$ cat src/rtl/multicycle_main_ctrl.sv
// multicycle_main_ctrl
//   Moore-style main controller for a shared-resource multicycle MIPS
//   datapath. It decodes the IR opcode and drives the mux selects, the write
//   strobes and the 2-bit ALUOp. It also waits on a memory-ready handshake,
//   with a bounded wait timeout.
//
//   Handshake: a memory access in FETCH, MEMRD or MEMWR completes in the
//   cycle where mem_ready = 1. While mem_ready = 0 the state holds and the
//   wait counter advances. When the counter equals WAIT_MAX with
//   mem_ready still 0, the access is abandoned. In that cycle mem_err
//   pulses and no strobe asserts, and the next state is FETCH.
//   mem_ready = 1 in the limit cycle still completes the access normally.
//
//   Optional feature: define MC_JUMP_EN to decode op 000010 (j) into the
//   JUMP state. Without it, that opcode is reported as illegal.
//
// Ports
//   clk, reset        rising-edge clock, asynchronous active-high reset
//   op[5:0]           opcode, IR[31:26]
//   zero              ALU zero flag (beq)
//   mem_ready         memory completes the current access this cycle
//   iord              memory address select (0 PC, 1 ALUOut)
//   mem_write         memory write enable
//   ir_write          IR load enable
//   reg_dst           write-register select (0 rt, 1 rd)
//   mem_to_reg        write-back select (0 ALUOut, 1 Data)
//   reg_write         register file write enable
//   alu_src_a         ALU A select (0 PC, 1 A)
//   alu_src_b[1:0]    ALU B select (00 B, 01 4, 10 SignImm, 11 SignImm<<2)
//   alu_op[1:0]       00 add, 01 sub, 10 use funct
//   pc_src[1:0]       00 ALUResult, 01 ALUOut, 10 jump target
//   pc_en             pc_write | (branch & zero)
//   illegal_op        one-cycle pulse on an undecodable opcode
//   mem_err           one-cycle pulse on wait timeout
//   state[3:0]        current state code (debug / checkers)
module multicycle_main_ctrl #(
    parameter int WAIT_MAX = 15,
    parameter int CNT_W    = 4
) (
    input  logic       clk,
    input  logic       reset,
    input  logic [5:0] op,
    input  logic       zero,
    input  logic       mem_ready,
    output logic       iord,
    output logic       mem_write,
    output logic       ir_write,
    output logic       reg_dst,
    output logic       mem_to_reg,
    output logic       reg_write,
    output logic       alu_src_a,
    output logic [1:0] alu_src_b,
    output logic [1:0] alu_op,
    output logic [1:0] pc_src,
    output logic       pc_en,
    output logic       illegal_op,
    output logic       mem_err,
    output logic [3:0] state
);

    typedef enum logic [3:0] {
        S_FETCH  = 4'd0,
        S_DECODE = 4'd1,
        S_MEMADR = 4'd2,
        S_MEMRD  = 4'd3,
        S_MEMWB  = 4'd4,
        S_MEMWR  = 4'd5,
        S_EXEC   = 4'd6,
        S_ALUWB  = 4'd7,
        S_BRANCH = 4'd8,
        S_ADDIEX = 4'd9,
        S_ADDIWB = 4'd10,
        S_JUMP   = 4'd11
    } state_t;

    localparam logic [CNT_W-1:0] LIMIT = CNT_W'(WAIT_MAX);

    state_t           state_q, state_d;
    logic [CNT_W-1:0] cnt_q, cnt_d;
    logic             waiting, timeout;
    logic             pc_write, branch;
    logic             mem_w, ir_w, reg_w, ill, err;

    always_ff @(posedge clk or posedge reset) begin
        if (reset) begin
            state_q <= S_FETCH;
            cnt_q   <= '0;
        end else begin
            state_q <= state_d;
            cnt_q   <= cnt_d;
        end
    end

    // The counter only runs while a memory state is stalled. Every other
    // path clears it, so each entry to a memory state starts from zero.
    // This includes the timeout path back into FETCH.
    always_comb begin
        waiting = ((state_q == S_FETCH) || (state_q == S_MEMRD) ||
                   (state_q == S_MEMWR)) && !mem_ready;
        timeout = (WAIT_MAX != 0) && waiting && (cnt_q == LIMIT);
        cnt_d   = '0;
        if (waiting && !timeout) begin
            // Saturate so a disabled timeout (WAIT_MAX = 0) never wraps.
            cnt_d = (cnt_q == '1) ? cnt_q : cnt_q + 1'b1;
        end
    end

    always_comb begin
        state_d    = state_q;
        iord       = 1'b0;
        reg_dst    = 1'b0;
        mem_to_reg = 1'b0;
        alu_src_a  = 1'b0;
        alu_src_b  = 2'b00;
        alu_op     = 2'b00;
        pc_src     = 2'b00;
        pc_write   = 1'b0;
        branch     = 1'b0;
        mem_w      = 1'b0;
        ir_w       = 1'b0;
        reg_w      = 1'b0;
        ill        = 1'b0;
        err        = 1'b0;
        unique case (state_q)
            S_FETCH: begin
                alu_src_b = 2'b01;
                if (timeout) begin
                    err     = 1'b1;
                    state_d = S_FETCH;
                end else if (mem_ready) begin
                    ir_w     = 1'b1;
                    pc_write = 1'b1;
                    state_d  = S_DECODE;
                end
            end
            S_DECODE: begin
                alu_src_b = 2'b11;
                case (op)
                    6'b100011, 6'b101011: state_d = S_MEMADR;
                    6'b000000:            state_d = S_EXEC;
                    6'b000100:            state_d = S_BRANCH;
                    6'b001000:            state_d = S_ADDIEX;
`ifdef MC_JUMP_EN
                    6'b000010:            state_d = S_JUMP;
`endif
                    default: begin
                        ill     = 1'b1;
                        state_d = S_FETCH;
                    end
                endcase
            end
            S_MEMADR: begin
                alu_src_a = 1'b1;
                alu_src_b = 2'b10;
                state_d   = (op == 6'b101011) ? S_MEMWR : S_MEMRD;
            end
            S_MEMRD: begin
                iord = 1'b1;
                if (timeout) begin
                    err     = 1'b1;
                    state_d = S_FETCH;
                end else if (mem_ready) begin
                    state_d = S_MEMWB;
                end
            end
            S_MEMWB: begin
                mem_to_reg = 1'b1;
                reg_w      = 1'b1;
                state_d    = S_FETCH;
            end
            S_MEMWR: begin
                iord = 1'b1;
                if (timeout) begin
                    err     = 1'b1;
                    state_d = S_FETCH;
                end else begin
                    mem_w = 1'b1;
                    if (mem_ready) state_d = S_FETCH;
                end
            end
            S_EXEC: begin
                alu_src_a = 1'b1;
                alu_op    = 2'b10;
                state_d   = S_ALUWB;
            end
            S_ALUWB: begin
                reg_dst = 1'b1;
                reg_w   = 1'b1;
                state_d = S_FETCH;
            end
            S_BRANCH: begin
                alu_src_a = 1'b1;
                alu_op    = 2'b01;
                pc_src    = 2'b01;
                branch    = 1'b1;
                state_d   = S_FETCH;
            end
            S_ADDIEX: begin
                alu_src_a = 1'b1;
                alu_src_b = 2'b10;
                state_d   = S_ADDIWB;
            end
            S_ADDIWB: begin
                reg_w   = 1'b1;
                state_d = S_FETCH;
            end
`ifdef MC_JUMP_EN
            S_JUMP: begin
                pc_src   = 2'b10;
                pc_write = 1'b1;
                state_d  = S_FETCH;
            end
`endif
            // Unreachable codes recover to FETCH with every output at 0.
            default: state_d = S_FETCH;
        endcase
    end

    // While reset is high, the strobes are masked combinationally. This
    // stops a write that is in flight in the same cycle as reset.
    assign mem_write  = mem_w & ~reset;
    assign ir_write   = ir_w & ~reset;
    assign reg_write  = reg_w & ~reset;
    assign illegal_op = ill & ~reset;
    assign mem_err    = err & ~reset;
    assign pc_en      = (pc_write | (branch & zero)) & ~reset;
    assign state      = state_q;

endmodule

$ cat config.mk
export PLATFORM = ihp-sg13g2
export DESIGN_NAME = multicycle_main_ctrl
export DESIGN_NICKNAME = d
export VERILOG_FILES = /design/src/rtl/multicycle_main_ctrl.sv
export SDC_FILE = /design/constraint.sdc
export NUM_CORES = 1
export LEC_CHECK = 0
export BUFFER_PORTS_ARGS = -buffer_cell sg13g2_buf_2
export CAP_MARGIN = 10
export CORE_UTILIZATION = 30
export DETAILED_ROUTE_END_ITERATION = 10
export GPL_ROUTABILITY_DRIVEN = 1
export PLACE_DENSITY = 0.62
export SLEW_MARGIN = 20
export SYNTH_ARGS = -nofsm -noshare
export SYNTH_HDL_FRONTEND = slang
export SYNTH_SLANG_ARGS = --single-unit
$ cat constraint.sdc
create_clock -name clk -period 1.1 [get_ports clk]
set_clock_uncertainty 0.15 [all_clocks]
set_input_delay 0 -clock clk [delete_from_list [all_inputs] [get_ports clk]]
set_output_delay 0 -clock clk [all_outputs]
set_load 0.01 [all_outputs]
==> results of run 1 <==
-- worst paths after layout --
path / end / start / slack, ps / cells after the start
max in group asynchronous: state[0]$_DFFE_PP0P_ / reset / 590 / 3
min: cnt_q[0]$_DFF_PP0_ / mem_ready / 7 / 4
min in group asynchronous: cnt_q[3]$_DFF_PP0_ / reset / 190 / 3
max: mem_write / state[1]$_DFFE_PP0P_ / 20 / 5
min reg2reg: cnt_q[0]$_DFF_PP0_ / cnt_q[0]$_DFF_PP0_ / 140 / 1
max reg2reg: cnt_q[1]$_DFF_PP0_ / state[1]$_DFFE_PP0P_ / 40 / 5
-- worst max-delay path, delay by kind of cell, from the launching register on --
kind          cells  cell delay (ps)
mux               1              130
xor+xnor          1              140
buf+inv           1               80
simple gates      2              210
flops             1              230
-- layer usage --
| layer | wire length (microns) | vias to the layer above | global-route usage [%] | share of wire [%] |
|---|---|---|---|---|
| Metal4 | 39 | 0 | 0 | 1.3 |
| Metal3 | 1320 | 10 | 6.46 | 44 |
| Metal5 | 0 | - | 0 | 0 |
| Metal2 | 1610 | 363 | 10.5 | 54 |
| Metal1 | - | 428 | - | - |
-- state kept, by name (all words and copies together), names as in the netlist --
register and flops:
cnt_q 4, state 4
-- what timing repair did --
item,in CTS,in global routing
hold buffers,3,0
setup endpoints to repair,3,12
setup buffers,1,5
resized for setup,3,8
cloned,0,0
pin swaps,0,3
hold endpoints to repair,3,0
-- cells in the final DEF (no fill, tap or decap), drive strengths merged, types with 4 or more instances in the layout --
| cell | n |
|---|---|
| a21oi | 6 |
| buf | 47 |
| dfrbpq | 8 |
| inv | 5 |
| nand2 | 12 |
| nand2b | 6 |
| nand3 | 6 |
| nor2 | 12 |
| nor2b | 5 |
| nor4 | 4 |
| o21ai | 4 |
| xor2 | 4 |
-- cell families (layout without fill, tap and decap cells) --
logic type,Yosys count,after routing,synth area share [%]
buf+inv,12,55,9.76
other cells,1,1,0.558
simple gates,60,60,42.7
flops,8,8,30.1
mux,1,1,1.53
xor+xnor,5,5,5.58
compound gates,13,13,9.76
-- power by group --
group | internal, uW | switching [uW] | total (uW)
Clock | 53.8 | 56.6 | 111
Sequential | 505 | 67.4 | 573
Combinational | 331 | 365 | 696
-- area by class of cell --
| type | count | share of cell area [%] |
|---|---|---|
| clock buffer | 3 | 1.63 |
| tie | 1 | 0.433 |
| inverter | 5 | 1.63 |
| multi-input combinational | 79 | 46.8 |
| timing repair buffer | 47 | 25.4 |
| sequential | 8 | 24.2 |
-- stage by stage --
stage,worst slack [ps],std cells
2_1_floorplan,111,100
3_5_place_dp,62.6,131
4_1_cts,2.35,138
6_report,21.5,143
3_3_place_gp,57.7,131
5_1_grt,-62.4,143
==> metrics.txt, run 1 <==
largest net degree at the start of global routing 9; Syn-to-layout area delta 28.7%; post-DP HPWL 2450 microns; vias in the first global route 834; final design utilization 39.9%; grt ovf 0; max_slew headroom 91.4%; top area cells in the synthesized netlist dfrbpq_1 30%, nand2_1 6.7%, nor2_1 6.7%; final setup violation count 0; Worst VDD drop 5.42 mV; part of the cycle the worst path needs 98.0%; fraction of layout cells with a size suffix above 1 about a third; Primary FF master, synth dfrbpq_1; Hold Fails Final Rpt 0; drt wl/cell between 20 and 25 microns; drt drc 0; PD cells 824 mW/mm^2; Die Wd 101 microns; Pre-antenna DRT Iters 4; Yosys top cell by area dfrbpq_1; Static Leak approximately 0.16 uW; # fillers between 200 and 300; post-route cell area between 0.0015 and 0.002 sq mm; clk slew on worst S/H paths 50 ps; routability cong. 0.531; first-pass GRT wire length 4870 microns; crit path launch type flop; antenna-violating nets left 0; Critical Path AT 930 ps; drt via density 5.60; number of max-fanout violations in the final report 0; CP cell instances xor2_1 -> mux2_2 -> nand3b_1 -> and2_1 -> buf_2; Tapcells 0; Post-DP Area 0.00153 sq mm; Total Nets Final 155; TritonCTS clock tree done; Mean Syn Cell Area 13.0 sq um; YS warnings 1; Overall Global Routing Usage about 4%; Mapped Area 0.00130 sq mm; Fin Hold WS 6.61 ps; Min-Delay Path Class input port to flop; DR vias approximately 800; post-synth top area share between 30% and 40%; ant diodes 0; Fin Setup TNS 0 ps; Crit path largest cell delay 230 ps; total power about 1400 uW; Commonest cells post-synth 12 x nand2_1, 12 x nor2_1, 8 x dfrbpq_1; # rows 17; DRT Wirelength 2970 microns; CP Data Required Time 950 ps; crit path kind flop to output pin; Final Max Slew Viols 0; die area 0.0102 sq mm; cts bufs inserted 3; Max Root-Sink Buffers 2; depth of the CTS H-tree 1; minimum clock period 1080 ps; Multi-input gate area 784 sq um; slowest CP cell dfrbpq_2; RSZ-0062 raised after global routing true; initial antenna violation count 0; IO Port Bufs 28; Iter 0 DRT Violations 34; Netlist cell types 28; Least-Margin Pin Slew 215 ps; Synth Register Bits 8; # IOs 30; fmax between 900 and 1000 MHz; clk root buf buf_2; starting density of the core between 30% and 40%; sequential element share of the synthesized area 30.1%; status finished clean; Die Ht ~100 microns; Crit. End Element output pin; Syn Inst Count 100; clk sink count 8; CP Max Fanout 7; FF/Latch Area between 400 and 500 sq um; Syn Nets 110; core area 0.00419 sq mm; Clock Latency Late Sink 150 ps; Max Cap Viol 0
Power figures use the tool's default switching activity.
==> run 2, diff against run 1 <==
--- a/config.mk
+++ b/config.mk
@@ -5,9 +5,11 @@
 export SDC_FILE = /design/constraint.sdc
 export NUM_CORES = 1
 export LEC_CHECK = 0
+export ABC_AREA = 1
 export BUFFER_PORTS_ARGS = -buffer_cell sg13g2_buf_2
 export CAP_MARGIN = 10
 export CORE_UTILIZATION = 30
+export CTS_CLUSTER_SIZE = 4
 export DETAILED_ROUTE_END_ITERATION = 10
 export GPL_ROUTABILITY_DRIVEN = 1
 export PLACE_DENSITY = 0.62
==> run 2 against run 1 <==
The run now ends with setup timing unresolved. Critical path depth increased by 3. Register-to-register slack got worse by 80 ps. Final area increased by 2.6%. Core utilization increased by 5.3 points. Largest power group unchanged. Count of clock-buffer cells in the layout unchanged. Worst setup slack got worse by 63 ps. Sequential cell count unchanged. Synthesized cell count increased by 6.0%.
==> metrics.txt, run 2 <==
vias in the first global route 828 (was 834); Compound-Gate Fraction of Synth Area 3.58% (was 9.76%); Total Nets Final 169 (was 155); sequential element share of the synthesized area 32.3% (was 30.1%); most frequent cells in the layout 34 x buf_2, 17 x buf_1, 16 x nor2_1 (was 34 x buf_2, 13 x buf_1, 12 x nand2_1); FF/Latch Area 399 sq um (was 405 sq um); reg2reg path depth 8 (was 5); ant diodes 0 (unchanged); largest net degree at the start of global routing 9 (unchanged); IO Port Bufs 28 (unchanged); Synth Register Bits 8 (unchanged); simple-gate share of the synthesized area 53.1% (was 42.7%); antenna-violating nets left 0 (unchanged); crit path kind flop to flop (was flop to output pin); final worst slack -41.3 ps (was 21.5 ps); Hold Fails Final Rpt 0 (unchanged); clk root buf buf_2 (unchanged); status complete, but fails checks (was finished clean); cts bufs inserted 3 (unchanged); Routed Metal4 length 51 microns (was 39 microns); # fillers 252 (was 294); depth of the CTS H-tree 1 (unchanged); final setup violation count 3 (was 0); Syn-to-layout area delta 41.6% (was 28.7%); grt ovf 0 (unchanged); Die Ht 98.6 microns (was 101 microns); Commonest cells post-synth 19 x nor2_1, 16 x inv_1, 11 x nand2_1, 10 x nand3_1, 8 x dfrbpq_1 (was 12 x nand2_1, 12 x nor2_1, 8 x dfrbpq_1); fraction of layout cells with a size suffix above 1 39.5% (was 32.9%); Static Leak 0.137 uW (was 0.161 uW); drt wl/cell 19.2 microns (was 20.8 microns); drt via density 5.08 (was 5.60); first-pass GRT wire length 4670 microns (was 4870 microns); post-route cell area 0.00172 sq mm (was 0.00167 sq mm); Pre-antenna DRT Iters 4 (unchanged); Least-Margin Pin Slew 210 ps (was 215 ps); Final Max Slew Viols 0 (unchanged); routability cong. 0.454 (was 0.531); clk slew on worst S/H paths 50 ps (about the same); Metal2 wire length 1780 microns (was 1610 microns); DRT Wirelength 3010 microns (was 2970 microns); Post-DP Area 0.00152 sq mm (was 0.00153 sq mm); CP Data Required Time 990 ps (was 950 ps); DR vias 797 (was 801); PD cells 791 mW/mm^2 (was 824 mW/mm^2); core area 0.00380 sq mm (was 0.00419 sq mm); Iter 0 DRT Violations 103 (was 34); Multi-input gate area 717 sq um (was 784 sq um); TritonCTS clock tree done (unchanged); Crit. End Element flop (was output pin); Min-Delay Path Class input port to flop (unchanged); Mapped Area 0.00121 sq mm (was 0.00130 sq mm); Die Wd 98.6 microns (was 101 microns); Overall Global Routing Usage 4.40% (was 4.10%); multiplexer area fraction after synthesis 0% (was 1.53%); starting density of the core 31.9% (was 31.0%); # rows 16 (was 17); Syn Nets 116 (was 110); clk sink count 8 (unchanged); Clock Latency Late Sink 150 ps (about the same); dpl ws 12.5 ps (was 62.6 ps); number of max-fanout violations in the final report 0 (unchanged); Mean Syn Cell Area 11.5 sq um (was 13.0 sq um); fmax 876 MHz (was 927 MHz); Primary FF master, synth dfrbpq_1 (unchanged); Yosys top cell by area dfrbpq_1 (unchanged); Worst VDD drop 4.21 mV (was 5.42 mV); CP Max Fanout 5 (was 7); post-synth top area share 32.3% (was 30.1%); wire length on Metal3 1180 microns (was 1320 microns); failing checks setup timing; Fin Hold WS 16.1 ps (was 6.61 ps); post-DP HPWL 2370 microns (was 2450 microns); Max Root-Sink Buffers 2 (unchanged); XOR/XNOR Fraction of Synth Area 0% (was 5.58%); drt drc 0 (unchanged); YS warnings 1 (unchanged); minimum clock period 1140 ps (was 1080 ps); largest family of logic cells by synthesized area simple AND/OR/NAND/NOR gates (unchanged); Highest Signal Layer Metal4 (unchanged); RSZ-0062 raised after global routing true (unchanged); top-count cell post-synth nor2_1; crit path launch type flop (unchanged); Max Cap Viol 0 (unchanged); # IOs 30 (unchanged); Netlist cell types 21 (was 28); part of the cycle the worst path needs 104% (was 98.0%); final design utilization 45.2% (was 39.9%); max_slew headroom 91.6% (was 91.4%); commonest non-fill, non-tap cell in the layout buf_2 (unchanged); Syn Inst Count 106 (was 100); Tapcells 0 (unchanged); Hold Path Depth 6 (was 4); die area 0.00972 sq mm (was 0.0102 sq mm); top area cells in the synthesized netlist dfrbpq_1 32%, nor2_1 11%, nand3_1 7.5% (was dfrbpq_1 30%, nand2_1 6.7%, nor2_1 6.7%); Critical Path AT 1030 ps (was 930 ps); initial antenna violation count 0 (unchanged)
## run 2: per-stage QoR
| step | cells | setup TNS (ps) | power, uW |
|---|---|---|---|
| after floorplan | 106 | 0 | 866 |
| after global placement | 141 | 0 | 1090 |
| after detailed placement | 141 | 0 | 1100 |
| after CTS | 151 | 0 | 1270 |
| after global routing | 157 | -555 | 1460 |
| final | 157 | -80.3 | 1360 |
## run 2: kinds of logic (layout without fill, tap and decap cells)
family / count (synthesis) / count (layout)
buffers and inverters: 21 / 72
and+or+nand+nor: 72 / 72
other: 1 / 1
AOI/OAI and AO/OA: 4 / 4
DFF: 8 / 8
## run 2: report_power, final
part | switching [uW] | internal [uW]
Sequential | 52.3 | 494
Clock | 61.9 | 53.9
Combinational | 364 | 333
Total | 478 | 882
## run 2: area by class of cell
| type | instances | share of cell area, % |
|---|---|---|
| sequential | 8 | 23.2 |
| clock buffer | 3 | 1.58 |
| multi-input combinational | 76 | 41.7 |
| timing repair buffer | 51 | 26.8 |
| inverter | 18 | 6.23 |
| tie | 1 | 0.422 |
## run 2: final timing paths
kind	endpoint	slack (ps)	startpoint
worst min register to register	cnt_q[0]$_DFF_PP0_	120	cnt_q[0]$_DFF_PP0_
worst min-delay path	state[3]$_DFFE_PP0P_	20	op[5]
worst max register to register	state[2]$_DFFE_PP0P_	-40	state[2]$_DFFE_PP0P_
min in group asynchronous	state[2]$_DFFE_PP0P_	120	reset
max in group asynchronous	cnt_q[2]$_DFF_PP0_	530	reset
worst max-delay path	state[2]$_DFFE_PP0P_	-40	state[2]$_DFFE_PP0P_
## run 2: worst max-delay path: stages, from the launching register on
cell and delay (ps):
dfrbpq_2 220, nor2_2 120, nand2_1 80, nand3_1 80, nand2_2 100, buf_1 110, buf_8 80, nand2b_2 30
nand3_1 60
## run 2: repair_timing
item,in CTS,in global routing
gates resized for setup,8,9
pin swaps,2,8
endpoints found under the setup margin,7,11
hold buffers,2,0
endpoints found under the hold margin,4,0
setup buffers,5,7
## run 2: routing by layer
layer	track usage, %	vias up
Metal5	0	-
Metal3	6.66	10
Metal2	11.5	348
Metal1	-	439
Metal4	0	0
==> run 3, diff against run 2 <==
==> constraint.sdc (replaced) <==
create_clock -name clk -period 1.1 [get_ports clk]
set_clock_uncertainty 0.15 [all_clocks]
set_input_delay 0.11 -clock clk [delete_from_list [all_inputs] [get_ports clk]]
set_output_delay 0.11 -clock clk [all_outputs]
set_load 0.01 [all_outputs]
==> run 3 against run 2 <==
The flow still finishes with violations (setup timing). Sequential cell count stayed put. Worst hold slack gained 66 ps. First-iteration DRC count down 50%. Worst setup slack lost 26 ps.
==> metrics.txt, run 3 (synthesis results as in run 2) <==
# fillers 245 (was 252); CTS Hold Bufs 0 (was 2); CP cell instances inv_2 -> nor2_2 -> nand2_2 -> nand3_1 -> nand2_2 -> nor2_2 -> nor3_2 -> buf_2 (was nor2_2 -> nand2_1 -> nand3_1 -> nand2_2 -> buf_1 -> buf_8 -> nand2b_2 -> nand3_1); Metal2 Use GR 12.9% (was 11.5%); Multi-input gate area 729 sq um (was 717 sq um); # placed instances 147 (was 141); Max Cap Viol 0 (unchanged); Critical Path AT 910 ps (was 1030 ps); CP Max Fanout 4 (was 5); drt drc 0 (unchanged); Static Leak 0.137 uW (about the same); RSZ-0062 raised after global routing true (unchanged); Metal3 GRT Util 6.51% (was 6.66%); failing checks setup timing (unchanged); number of max-fanout violations in the final report 0 (unchanged); PD cells 819 mW/mm^2 (was 791 mW/mm^2); drt via density 4.92 (was 5.08); FF/Latch Area 399 sq um (unchanged); Metal4 usage 0% (unchanged); # rows 16 (unchanged); final design utilization 45.6% (was 45.2%); fraction of layout cells with a size suffix above 1 43.4% (was 39.5%); Fin Setup TNS -390 ps (was -80.3 ps); status complete, but fails checks (unchanged); Fin Hold WS 81.8 ps (was 16.1 ps); clk slew on worst S/H paths 50 ps (about the same); TritonCTS clock tree done (unchanged); DR vias 783 (was 797); Total Nets Final 171 (was 169); max_slew headroom 90.5% (was 91.6%); Tapcells 0 (unchanged); post-DP HPWL 2590 microns (was 2370 microns); CP bufs+invs 2 (unchanged); clk root buf buf_2 (unchanged); Min-Delay Path Class input port to flop (unchanged); grt ovf 0 (unchanged); depth of the CTS H-tree 1 (unchanged); final worst slack -67.7 ps (was -41.3 ps); crit path launch type flop (unchanged); Die Ht 98.6 microns (unchanged); Overall Global Routing Usage 4.64% (was 4.40%); Crit path largest cell delay 230 ps (was 220 ps); IO Port Bufs 28 (unchanged); Max Root-Sink Buffers 2 (unchanged); first-pass GRT wire length 4970 microns (was 4670 microns); slowest CP cell dfrbpq_2 (unchanged); most frequent cells in the layout 36 x buf_2, 19 x buf_1, 14 x nor2_1 (was 34 x buf_2, 17 x buf_1, 16 x nor2_1); vias in the first global route 828 (unchanged); # IOs 30 (unchanged); antenna-violating nets left 0 (unchanged); DRT Wirelength 3120 microns (was 3010 microns); clk sink count 8 (unchanged); commonest non-fill, non-tap cell in the layout buf_2 (unchanged); largest net degree at the start of global routing 9 (unchanged); CP Data Required Time 840 ps (was 990 ps); die area 0.00972 sq mm (unchanged); initial antenna violation count 0 (unchanged); minimum clock period 1170 ps (was 1140 ps); total power 1420 uW (was 1360 uW); part of the cycle the worst path needs 106% (was 104%); ant diodes 0 (unchanged); cts bufs inserted 3 (unchanged); starting density of the core 31.9% (unchanged); routability cong. 0.455 (was 0.454); Syn-to-layout area delta 42.9% (was 41.6%); non-filler cells, final 159 (was 157); Final Max Slew Viols 0 (unchanged); Iter 0 DRT Violations 52 (was 103); Top Usage Layer GRT Metal2 (unchanged); final setup violation count 11 (was 3); core area 0.00380 sq mm (unchanged); crit path kind flop to output pin (was flop to flop); fmax 856 MHz (was 876 MHz); Hold Fails Final Rpt 0 (unchanged); Worst VDD drop 7.27 mV (was 4.21 mV); Die Wd 98.6 microns (unchanged); Crit path max-delay family simple AND/OR/NAND/NOR gates (unchanged); drt wl/cell 19.6 microns (was 19.2 microns); Clock Latency Late Sink 150 ps (about the same); Least-Margin Pin Slew 239 ps (was 210 ps); Pre-antenna DRT Iters 4 (unchanged); Crit. End Element output pin (was flop)
## run 3: cell types whose count changed in the layout (fill, tap and decap cells not counted)
cell / before / now
dlygate4sd3_1: 2 / 0
inv_1: 15 / 13
buf_1: 17 / 19
nor2_1: 16 / 14
inv_2: 2 / 4
nor2_2: 9 / 11
a21oi_2: 0 / 1
a21oi_1: 2 / 1
buf_2: 34 / 36
## run 3: per-layer routing
metal   share of wire [%]  wire [microns]  up-vias
Metal1                  -               -      446
Metal4               0.67              21        0
Metal3                 37            1160        6
Metal5                  0               0        -
Metal2                 62            1940      331
## run 3: stage by stage
step | cell area [sq um] | worst slack (ps)
6_report | 1730 | -67.7
5_1_grt | 1730 | -155
4_1_cts | 1680 | -66.2
3_5_place_dp | 1560 | 0.883
3_3_place_gp | 1560 | 16.7
2_1_floorplan | 1210 | 43.6
## run 3: power by group
group / total, uW / internal (uW) / switching (uW)
registers: 545 / 495 / 50.7
logic: 764 / 367 / 396
clock network: 111 / 53.8 / 57.0
## run 3: area by class of cell
class	instances	area share, %
flip-flops and latches	8	23.0
multi-input cells	76	42.1
tie cells	1	0.418
clock buffers	3	1.57
repair buffers	53	26.6
inverters	18	6.38
## run 3: worst min-delay path: cells and delay by family
| kind | cells | cell delay, ps |
|---|---|---|
| simple gates | 2 | 100 |
| buf+inv | 2 | 130 |
## run 3: path summary, 6_finish.rpt
| check | from | cells after the start | slack, ps | to |
|---|---|---|---|---|
| worst min-delay path | mem_ready | 4 | 80 | state[1]$_DFFE_PP0P_ |
| min in group asynchronous | reset | 3 | 380 | state[0]$_DFFE_PP0P_ |
| worst max-delay path | state[0]$_DFFE_PP0P_ | 8 | -70 | mem_write |
| worst max register to register | state[0]$_DFFE_PP0P_ | 8 | -30 | cnt_q[2]$_DFF_PP0_ |
| worst min register to register | cnt_q[0]$_DFF_PP0_ | 1 | 130 | cnt_q[0]$_DFF_PP0_ |
| max in group asynchronous | reset | 3 | 390 | cnt_q[3]$_DFF_PP0_ |
## run 3: timing repair
action	4_1_cts	5_1_grt
pin swaps	11	10
setup endpoints to repair	14	17
resized for setup	15	9
setup buffers	7	5
